==> src/rtl/clk_divider.sv <==
// Integer clock divider: oclk has a period of N clk cycles and is high for N/2 of them.
// Even N uses one posedge register; odd N combines a posedge and a negedge register.
module clk_divider #(
    parameter int N = 24
) (
    input  logic clk,
    input  logic rst_n,
    output logic oclk
);

    localparam int CW = (N < 2) ? 1 : $clog2(N);

    if (N < 2) begin : g_bad_n
        $error("clk_divider: parameter N must be at least 2, got %0d", N);
    end

    logic [CW-1:0] cnt_q;
    logic [CW-1:0] cnt_d;

    // cnt_d is the count after the coming edge, so the edge e after release sees e mod N.
    always_comb begin
        cnt_d = cnt_q + 1'b1;
        if (cnt_q == CW'(N - 1)) begin
            cnt_d = '0;
        end
    end

    always_ff @(posedge clk) begin
        if (!rst_n) begin
            cnt_q <= '0;
        end else begin
            cnt_q <= cnt_d;
        end
    end

    if ((N % 2) == 0) begin : g_even
        logic oclk_q;
        logic oclk_d;

        always_comb begin
            oclk_d = (cnt_d >= CW'(N / 2));
        end

        always_ff @(posedge clk) begin
            if (!rst_n) begin
                oclk_q <= 1'b0;
            end else begin
                oclk_q <= oclk_d;
            end
        end

        assign oclk = oclk_q;
    end else begin : g_odd
        logic p_q;
        logic p_d;
        logic run_q;
        logic run_d;
        logic q_q;
        logic q_d;

        // p is high for (N-1)/2 whole cycles; q extends it by the trailing half cycle.
        always_comb begin
            p_d   = (cnt_d >= CW'((N - 1) / 2)) && (cnt_d <= CW'(N - 2));
            run_d = rst_n;
            q_d   = p_q & run_q;
        end

        always_ff @(posedge clk) begin
            if (!rst_n) begin
                p_q <= 1'b0;
            end else begin
                p_q <= p_d;
            end
            run_q <= run_d;
        end

        always_ff @(negedge clk) begin
            q_q <= q_d;
        end

        // run_q masks q from the reset edge so no half-cycle tail survives a reset.
        assign oclk = p_q | (q_q & run_q);
    end

endmodule

==> config.mk <==
export PLATFORM = ihp-sg13g2
export DESIGN_NAME = clk_divider
export DESIGN_NICKNAME = d
export VERILOG_FILES = /design/src/rtl/clk_divider.sv
export SDC_FILE = /design/constraint.sdc
export NUM_CORES = 1
export LEC_CHECK = 0
export ABC_CLOCK_PERIOD_IN_PS = 1550
export BUFFER_PORTS_ARGS = -buffer_cell sg13g2_buf_1
export CORE_AREA = 25 25 88 91
export DETAILED_ROUTE_END_ITERATION = 10
export DIE_AREA = 0 0 113 116
export PLACE_DENSITY_LB_ADDON = 0.3
export SETUP_SLACK_MARGIN = 0.5
export SLEW_MARGIN = 20
export SYNTH_ARGS = -nofsm -noshare
export SYNTH_HDL_FRONTEND = slang
export SYNTH_SLANG_ARGS = --single-unit
==> constraint.sdc <==
create_clock -name clk -period 1.55 [get_ports clk]
set_input_delay 0.0775 -clock clk [delete_from_list [all_inputs] [get_ports clk]]
set_output_delay 0.0775 -clock clk [all_outputs]
set_load 0.005 [all_outputs]
; ---- Word-level counts from Yosys, hierarchy flattened
; Cells that the tools add are included.
[classes]
n_eq_ne = 1
magnitude_cmp = 1
mux = 1
add_sub_neg = 1
[ops]
columns = op, n
row1 = "5-bit by 1-bit adder with 5-bit output, second input constant", 1
row2 = "5-bit equality test, second input constant", 1
row3 = "5-bit by 4-bit >= comparator with 1-bit output, second input constant", 1
row4 = 5-bit two-way mux, 1
[totals]
regBits = 6
word_cells = 6

; ---- Longest topological paths before layout
; Gate-level depths: netlist of the first run.
[logic_depth]
ltp_word = 3
mapped_depth = 3
mapped_depth_nobuf = 3

; ---- Worst setup path before layout of the first run
; OpenSTA, ideal clock, no wires.
[synth_timing]
path_type = register to register
start = register cnt_q[0]
end = register cnt_q[4]
path_buffers = 0
path_slack_ns = 0.949
t_required_ns = 1.427
setup_ns = 0.123
synth_period_minus_slack_ns = 0.601
t_arrival_ns = 0.477
path_stages_with_launch = 4
path_cell_list = dfrbpq_1 nand3_1 nand3_1 o21ai_1
[synth_via]
elab_chain_cells = 2
elab_cells_between_ends = 3
cone_classes = add/sub: 1 / eq/ne: 1 / mux: 1
[synth_lines]
columns = item, line
row1 = from (decl), 17  ; logic [CW-1:0] cnt_q;
row2 = from (signal assigned), 32  ; cnt_q <= cnt_d;
row3 = 5-bit by 1-bit adder with 5-bit output or 5-bit equality test (tied branches), "22, 23"
row4 = 5-bit two-way mux (*), 23  ; if (cnt_q == CW'(N - 1)) begin
; Every way passes the cells marked *; elsewhere a longest branch is shown, timed or not.
; A chain may end at the register's enable or synchronous reset.

; ---- Worst setup path after layout of the first run
; Ends and elaborated chain as after synthesis.

==> results.yml, run 1 <==
timing:
  worstMarginPinSlew_ns: 0.1605
  min_period_ns: 0.6709
  whs_ns: 0.1590
  setup_viol: 0
  setup_slack_ns: 0.8791
  fmax_mhz: 1491
  hold_viol: 0
  rsz0062_at_grt: "no"
  slew_violations: 0
  slew_headroom_pct: 93.60
  fanout_violations: 0
  fin_skew_ns: 0.003387
  period_share_pct: 43.28
  setup-tns-final_ns: 0
critical_path:
  cp.arrival_ns: 0.70
  r2r_start: "cnt_q[0]"
  path_cells: "nand3_1 > nand3_1 > o21ai_1"
  end_kind: "flip-flop"
  cp_slowest_cell: "dfrbpq_1"
  ff2ff_path_depth: 3
  cp.required_ns: 1.58
  worstReg2RegEnd: "cnt_q[4]"
  cp_slowest_stage_delay_ns: 0.22
  cp_common_cell: "nand3_1"
  worstSetupStartpointType: "flip-flop"
  r2r_slack_ns: 0.88
  cp_max_fo: 5
  path_class: "flip-flop to flip-flop"
clock_network:
  numClockSinks: 6
  htreeDepth: 1
  cts_hold_buf: 0
  cts_tree: "built"
  cts_buffer_depth: 2
  clkTransAtPathRegs_ns: 0.04
  cts_buffers: 3
  root_buffer: "buf_2"
  cts_setup_buffers: 0
  post_cts_resized: 0
  clkLatencyLatePin_ns: 0.14
route:
  route.final.wire_length_um: 562
  drc: 0
  drtAntennaViolNets: 0
  wl_metal2_um: 228
  vias: 163
  viasPerCell: 4.939
  metal4_length_um: 0
  metal3WireLength_um: 333
  avgRoutedWirePerCell_um: 17.03
  first_iter_violations: 10
  drt-pass1-iter-count: 3
pwr:
  p_int_uw: 259.9
  leakage_uw: 0.2171
  switching_share_pct: 14.14
  ir_worst_vdd_mv: 1.491
  pwr-share-comb_pct: 3.6
  clkPwrFrac_pct: 23.7
  power_density_nw_per_um2: 567.9
  total_power_uw: 302.9
  power_switching_uw: 42.83
  seqPwrFrac_pct: 72.8
cells_and_area:
  utilization_pct: 13.30
  nFillCells: 302
  layout_common_cells: "6 x dfrbpq_1, 6 x tiehi, 3 x nand3_1, 3 x o21ai_1, 3 x buf_2"
  layout-drive-gt1-share_pct: 9.091
  n_antenna_cell: 0
  area_delta_synth_final_pct: 17.13
  nets: 37
place:
  port_buffers: 2
  gp_congestion: 0.4659
  pre_cts_ws_ns: 0.8847
floorplan:
  std_cell_rows: 17
  io_pins: 3
  initial_core_util_pct: 11.36
  fp.dieW_um: 113
  taps: 0
  core-area_sq_um: 4010
  die_h_um: 116
  die-area_sq_um: 13110
worst_hold_path:
  min_path_cells: 2
  holdPathEnd: "cnt_q[2]"
  hp-class: "input pin to flip-flop"
  hp-start: "rst_n"
grt:
  grt_use_total_pct: 0.7906
  grt_antenna_before_repair: 0
  grt_max_degree: 8
  grt_pass1_vias: 169
  grt_first_pass_wirelength_um: 936
  gr-total-overflow: 0
yosys:
  synth_top_area_share_pct: 64.54
  yosysUniqueCellTypes: 12
  synthCells: 23
  synth_warnings: 1
  syn_area_sq_um: 455.4
  post_synth.cell_area_avg_sq_um: 19.80
  ys_seq_elements: 6
  ys_top_cells_by_area: "dfrbpq_1 65%, nand3_1 6.0%, o21ai_1 6.0%, and2_1 4.0%, nand2_1 3.2%"
  ys_seq_area_share_pct: 64.54
  synth_area_leader_cell: "dfrbpq_1"
flow_run:
  cap_violations: 0
outcome:
  status: "finished clean"
==> layer usage <==
metal	up-vias	global-route usage (%)	share of wire, %
Metal1	97	-	-
Metal2	66	1.195	41
Metal3	0	1.876	59
Metal4	0	0	0
Metal5	-	0	0
==> synth_stat cells <==
master    instances
nor2b_1           1
nand3b_1          1
xnor2_1           1
dfrbpq_1          6
nand3_1           3
a21oi_1           1
nor2_1            1
tiehi             1
and2_1            2
o21ai_1           3
xor2_1            1
nand2_1           2
==> worst max path at each step <==
stage               startpoint       end  slack, ns  cells past startpoint
floorplan             cnt_q[0]  cnt_q[4]       0.95                      3
global placement      cnt_q[0]      oclk       0.88                      3
detailed placement    cnt_q[0]  cnt_q[4]       0.88                      3
CTS                   cnt_q[0]      oclk       0.87                      3
global route          cnt_q[0]  cnt_q[4]       0.80                      3
finish                cnt_q[0]  cnt_q[4]       0.88                      3
==> state kept, by name, summed over array words and instances, names as in the netlist <==
| signal | cells |
|---|---|
| cnt_q | 5 |
| oclk | 1 |
==> power groups by stage <==
| stage | clock network, uW | logic (uW) | registers [uW] |
|---|---|---|---|
| after detailed placement | 0 | 10.7 | 223 |
| after floorplan | 0 | 8.30 | 222 |
| after global routing | 80.9 | 12.7 | 221 |
| final | 71.7 | 10.8 | 220 |
| after global placement | 0 | 10.6 | 223 |
| after CTS | 74.0 | 10.8 | 220 |
==> cells by family (layout without fill, tap and decap cells) <==
group / after synthesis / count (layout) / share of synthesized area, %
AO/OA/AOI/OAI: 4 / 4 / 7.968
XOR/XNOR: 2 / 2 / 6.375
buffers and inverters: 0 / 5 / 0
flip-flops: 6 / 6 / 64.54
other: 1 / 6 / 1.594
AND/OR/NAND/NOR: 10 / 10 / 19.52
==> final cells by class <==
cell class,count,area (sq um),share of cell area [%]
Tie cell,6,43.55,8.163
Sequential cell,6,293.9,55.10
Timing Repair Buffer,2,14.52,2.721
Clock buffer,3,27.22,5.102
Multi-Input combinational cell,16,154.2,28.91
==> worst max-delay path, delay by kind of cell, from the launching register on <==
kind,cells,cell delay [ns]
compound gates,1,0.05
simple gates,2,0.28
flops,1,0.22
==> through the flow <==
step,instances,cell area [sq um]
floorplan,28,491.7
global placement,30,506.2
detailed placement,30,506.2
CTS,33,533.4
global route,33,533.4
finish,33,533.4
Power figures use the tool's default switching activity.
==> run 2: changes to the inputs <==
--- a/config.mk
+++ b/config.mk
@@ -5,7 +5,7 @@
 export SDC_FILE = /design/constraint.sdc
 export NUM_CORES = 1
 export LEC_CHECK = 0
-export ABC_CLOCK_PERIOD_IN_PS = 1550
+export ABC_CLOCK_PERIOD_IN_PS = 800
 export BUFFER_PORTS_ARGS = -buffer_cell sg13g2_buf_1
 export CORE_AREA = 25 25 88 91
 export DETAILED_ROUTE_END_ITERATION = 10
==> constraint.sdc (replaced) <==
create_clock -name clk -period 0.8 [get_ports clk]
set_input_delay 0.04 -clock clk [delete_from_list [all_inputs] [get_ports clk]]
set_output_delay 0.04 -clock clk [all_outputs]
set_load 0.005 [all_outputs]
==> results.yml, run 2 (synthesis results as in run 1) <==
critical_path:
  startpoint: "cnt_q[0]"
  cp.arrival_ns: 0.64
  r2r_start: "cnt_q[0]"
  path_class: "flip-flop to flip-flop"
  end_kind: "flip-flop"
  cp_max_fo: 4
  worstReg2RegEnd: "cnt_q[4]"
  r2r_slack_ns: 0.19
  worstSetupStartpointType: "flip-flop"
  cp.required_ns: 0.83
  ff2ff_path_depth: 3
  crit_end: "cnt_q[4]"
route:
  route.final.wire_length_um: 622
  vias: 172
  drt-pass1-iter-count: 2
  metal3WireLength_um: 313
  avgRoutedWirePerCell_um: 16.81
  drtAntennaViolNets: 0
  wl_metal2_um: 309
  viasPerCell: 4.649
  metal4_length_um: 0
  drc: 0
  first_iter_violations: 18
cells_and_area:
  final_area_sq_um: 569.7
  layout-drive-gt1-share_pct: 18.92
  largest_register_ffs: 5
  nets: 40
  n_antenna_cell: 0
  area_delta_synth_final_pct: 25.10
  final_common_cell: "tiehi"
  layout_common_cells: "6 x tiehi, 5 x buf_1, 4 x buf_2"
  regMostFlops: "cnt_q"
timing:
  setup-tns-final_ns: 0
  fanout_violations: 0
  rsz0062_at_grt: "yes"
  setup_viol: 0
  fin_skew_ns: 0.002797
  slew_headroom_pct: 93.69
  hold_viol: 0
  fmax_mhz: 1633
  period_share_pct: 76.55
  slew_violations: 0
  min_period_ns: 0.6124
  worstMarginPinSlew_ns: 0.1583
place:
  dp_hpwl_um: 446.1
  placed_area_sq_um: 511.7
  port_buffers: 2
  gp_congestion: 0.4653
pwr:
  ir_worst_vdd_mv: 2.596
  power_switching_uw: 86.85
  seqPwrFrac_pct: 70.1
  power_density_nw_per_um2: 1073
  leakage_uw: 0.2151
  switching_share_pct: 14.20
  p_int_uw: 524.3
  total_power_uw: 611.4
  pwr-share-comb_pct: 4.7
  clkPwrFrac_pct: 25.2
clock_network:
  clkLatencyLatePin_ns: 0.14
  cts_buffers: 3
  cts_hold_buf: 0
  clkTransAtPathRegs_ns: 0.04
  cts_tree: "built"
  htreeDepth: 1
  cts_buffer_depth: 2
  root_buffer: "buf_2"
  numClockSinks: 6
floorplan:
  initial_core_util_pct: 11.36
  std_cell_rows: 17
  taps: 0
  io_pins: 3
  die-area_sq_um: 13110
  fp.dieW_um: 113
  die_h_um: 116
  core-area_sq_um: 4010
grt:
  grt_pass1_vias: 181
  gr-total-overflow: 0
  grt_first_pass_wirelength_um: 1000
  grt_use_total_pct: 0.8141
  grt_antenna_before_repair: 0
  grt_max_degree: 8
worst_hold_path:
  hp-class: "input pin to flip-flop"
outcome:
  status: "finished clean"
flow_run:
  cap_violations: 0
## run 2: per-stage QoR
stage                     setup WS (ns)  util, %  std cells  hold slack [ns]
after global routing             0.1144    14.21         37           0.1344
final                            0.1876    14.21         37           0.1255
after CTS                        0.1817    14.21         37           0.1278
after floorplan                  0.2329        -         28           0.1265
after global placement           0.1769    12.76         30           0.2651
after detailed placement         0.1712    12.76         30           0.2662
## run 2: cell type report
cell class	count	area (sq um)
clock buffer	4	34.47
fill	303	3440
multi-input combinational	16	154.2
sequential	6	299.4
tie	6	43.55
timing repair buffer	5	38.10
## run 2: worst max-delay path, stage by stage (launching register included)
cell	delay, ns
dfrbpq_2	0.20
nand3_1	0.16
nand3_1	0.09
o21ai_1	0.05
## run 2: power groups by stage
stage	combinational [uW]	clock (uW)	sequential, uW
3_5_place_dp	21.0	0	436
4_1_cts	28.5	161	428
3_3_place_gp	20.8	0	436
5_1_grt	32.5	177	429
6_report	28.7	154	429
2_1_floorplan	16.2	0	434
## run 2: how the worst min path moves through the flow
| stage | start | to | slack [ns] | cells past startpoint |
|---|---|---|---|---|
| after detailed placement | oclk | oclk | 0.27 | 1 |
| after floorplan | rst_n | cnt_q[1] | 0.13 | 1 |
| after CTS | rst_n | cnt_q[1] | 0.13 | 2 |
| after global placement | cnt_q[0] | cnt_q[0] | 0.27 | 1 |
| after global routing | rst_n | cnt_q[0] | 0.13 | 2 |
| final | rst_n | cnt_q[1] | 0.13 | 2 |
## run 2: what timing repair did
action / in CTS / in global routing
pin swaps: 4 / 0
gates resized for setup: 1 / 0
endpoints found under the setup margin: 7 / 7
setup buffers: 3 / 0
## run 2: routing by layer
metal	share of wire, %	up-vias	global-route usage, %
Metal1	-	103	-
Metal2	50	69	1.512
Metal3	50	0	1.708
Metal4	0	0	0
Metal5	0	-	0
==> run 3: changes to the inputs <==
--- a/config.mk
+++ b/config.mk
@@ -5,6 +5,7 @@
 export SDC_FILE = /design/constraint.sdc
 export NUM_CORES = 1
 export LEC_CHECK = 0
+export ABC_AREA = 1
 export ABC_CLOCK_PERIOD_IN_PS = 800
 export BUFFER_PORTS_ARGS = -buffer_cell sg13g2_buf_1
 export CORE_AREA = 25 25 88 91
==> results.yml, run 3 <==
outcome:
  status: "finished clean"
timing:
  rsz0062_at_grt: "yes"
  fin_skew_ns: 0.002578
  period_share_pct: 80.15
  setup-tns-final_ns: 0
  setup_viol: 0
  slew_violations: 0
  fmax_mhz: 1560
  min_period_ns: 0.6412
  worstMarginPinSlew_ns: 0.09443
  fanout_violations: 0
  slew_headroom_pct: 96.23
  whs_ns: 0.1064
  hold_viol: 0
floorplan:
  initial_core_util_pct: 11.72
  die_h_um: 116
  io_pins: 3
  std_cell_rows: 17
  fp.dieW_um: 113
  taps: 0
  die-area_sq_um: 13110
  core-area_sq_um: 4010
grt:
  grt_antenna_before_repair: 0
  grt_first_pass_wirelength_um: 1087
  gr-total-overflow: 0
  grt_max_degree: 5
  grt_pass1_vias: 204
  grt_use_total_pct: 0.8376
clock_network:
  cts_tree: "built"
  root_buffer: "buf_2"
  clkTransAtPathRegs_ns: 0.04
  cts_buffers: 3
  clkLatencyLatePin_ns: 0.14
  cts_buffer_depth: 2
  cts_hold_buf: 0
  numClockSinks: 6
  htreeDepth: 1
route:
  avgRoutedWirePerCell_um: 16.23
  route.final.wire_length_um: 714
  drc: 0
  metal4_length_um: 0
  viasPerCell: 4.500
  drt-pass1-iter-count: 4
  drtAntennaViolNets: 0
  wl_metal2_um: 409
  metal3WireLength_um: 304
  vias: 198
  first_iter_violations: 1
yosys:
  synth-compound-area-share_pct: 9.653
  post_synth.cell_area_avg_sq_um: 16.20
  synthXorXnorAreaFrac_pct: 0
  synth_top_area_share_pct: 62.55
  yosysUniqueCellTypes: 9
  yosys-top-cells-count: "7 x nand2_1, 6 x dfrbpq_1, 4 x a21oi_1, 4 x inv_1, 4 x nor2_1"
  ys_seq_elements: 6
  synthCells: 29
  ys_top_cells_by_area: "dfrbpq_1 63%, nand2_1 11%, a21oi_1 7.7%, nor2_1 6.2%, inv_1 4.6%"
  synth_area_leader_cell: "dfrbpq_1"
  muxShareOfSynthArea_pct: 0
  synth_warnings: 1
  ys_seq_area_share_pct: 62.55
  synth_comb_area_leader: "simple AND/OR/NAND/NOR gates"
  synth_simple_gate_area_share_pct: 21.62
  synthMostInstantiatedCell: "nand2_1"
  ys.flop_type: "dfrbpq_1"
  syn_area_sq_um: 469.9
critical_path:
  cp.arrival_ns: 0.67
  path_buf_inv: 1
  path_cells: "nand3_1 > buf_4 > nand2_2 > nand2_2 > nor2_2"
  r2r_slack_ns: 0.16
  path_depth: 5
  cp_max_fo: 4
  path_class: "flip-flop to flip-flop"
  ff2ff_path_depth: 5
  cp_slowest_stage_delay_ns: 0.20
  end_kind: "flip-flop"
  cp_top_family: "simple AND/OR/NAND/NOR gates"
  worstSetupStartpointType: "flip-flop"
  worstReg2RegEnd: "cnt_q[3]"
  cp_common_cell: "nand2_2"
  cp.required_ns: 0.83
  cp_slowest_cell: "dfrbpq_2"
  startpoint: "cnt_q[1]"
  crit_end: "cnt_q[3]"
  r2r_start: "cnt_q[1]"
pwr:
  ir_worst_vdd_mv: 4.987
  power_switching_uw: 89.15
  power_density_nw_per_um2: 943.5
  clkPwrFrac_pct: 25.5
  seqPwrFrac_pct: 69.0
  leakage_uw: 0.2107
  p_int_uw: 525.2
  pwr-share-comb_pct: 5.5
  switching_share_pct: 14.51
cells_and_area:
  final_area_sq_um: 651.4
  n_antenna_cell: 0
  largest_register_ffs: 5
  regMostFlops: "cnt_q"
  layout-drive-gt1-share_pct: 34.09
  nets: 47
  instances_no_fill: 44
  area_delta_synth_final_pct: 38.61
  final_common_cell: "tiehi"
flow_run:
  cap_violations: 0
place:
  placed_area_sq_um: 524.4
  dp_cells: 36
  gp_congestion: 0.4660
  dp_hpwl_um: 460.4
  port_buffers: 2
worst_hold_path:
  hp-class: "input pin to flip-flop"
-- run 3: cell types whose count changed after synthesis, sizes merged, moves of 2 or more --
cell / before / now
o21ai: 3 / 1
nand2: 2 / 7
a21oi: 1 / 4
inv: 0 / 4
and2: 2 / 0
nor2: 1 / 4
nand3: 3 / 1
-- run 3: per-layer routing --
layer | global-route usage [%] | part of all wire (%) | vias to the layer above
Metal5 | 0 | 0 | -
Metal4 | 0 | 0 | 0
Metal1 | - | - | 118
Metal3 | 1.680 | 43 | 0
Metal2 | 1.653 | 57 | 80
-- run 3: how the worst min path moves through the flow --
| stage | startpoint | endpoint | slack [ns] | cells past startpoint |
|---|---|---|---|---|
| finish | rst_n | cnt_q[3] | 0.11 | 3 |
| global route | rst_n | cnt_q[3] | 0.10 | 3 |
| global placement | rst_n | cnt_q[3] | 0.24 | 3 |
| detailed placement | rst_n | cnt_q[3] | 0.24 | 3 |
| floorplan | rst_n | cnt_q[3] | 0.13 | 2 |
| CTS | rst_n | cnt_q[3] | 0.08 | 3 |
-- run 3: cell type report --
class	count	area [sq um]
timing repair buffer	6	85.28
clock buffer	4	34.47
tie	6	43.55
sequential	6	297.6
multi-input combinational	18	168.7
inverter	4	21.77
fill	300	3358
-- run 3: power groups by stage --
stage,sequential (uW),combinational (uW),clock (uW)
6_report,424,33.7,157
4_1_cts,423,19.6,165
2_1_floorplan,428,10.7,0
3_3_place_gp,429,14.9,0
5_1_grt,424,38.4,180
3_5_place_dp,429,14.9,0
-- run 3: logic make-up after synthesis --
group | count (synthesis)
flops | 6
other cells | 1
buf+inv | 4
compound gates | 5
simple gates | 13
-- run 3: timing repair --
action                     in CTS  in global routing
pin swaps                       2                  3
setup buffers                   2                  2
gates resized for setup         2                  9
setup endpoints to repair       7                  7
-- run 3: through the flow --
| step | worst slack [ns] | total power [uW] | utilization, % |
|---|---|---|---|
| after floorplan | 0.2259 | 438.8 | - |
| after global placement | 0.1723 | 444.0 | 13.08 |
| after detailed placement | 0.1703 | 443.8 | 13.08 |
| after CTS | 0.1805 | 607.2 | 14.43 |
| after global routing | 0.1385 | 643.1 | 16.24 |
| final | 0.1588 | 614.6 | 16.24 |
-- run 3: worst register-to-register path: cells and delay by family, from the launching register on --
family	cells	stage delay, ns
AND/OR/NAND/NOR	4	0.23
flip-flops	1	0.20
buffers and inverters	1	0.10
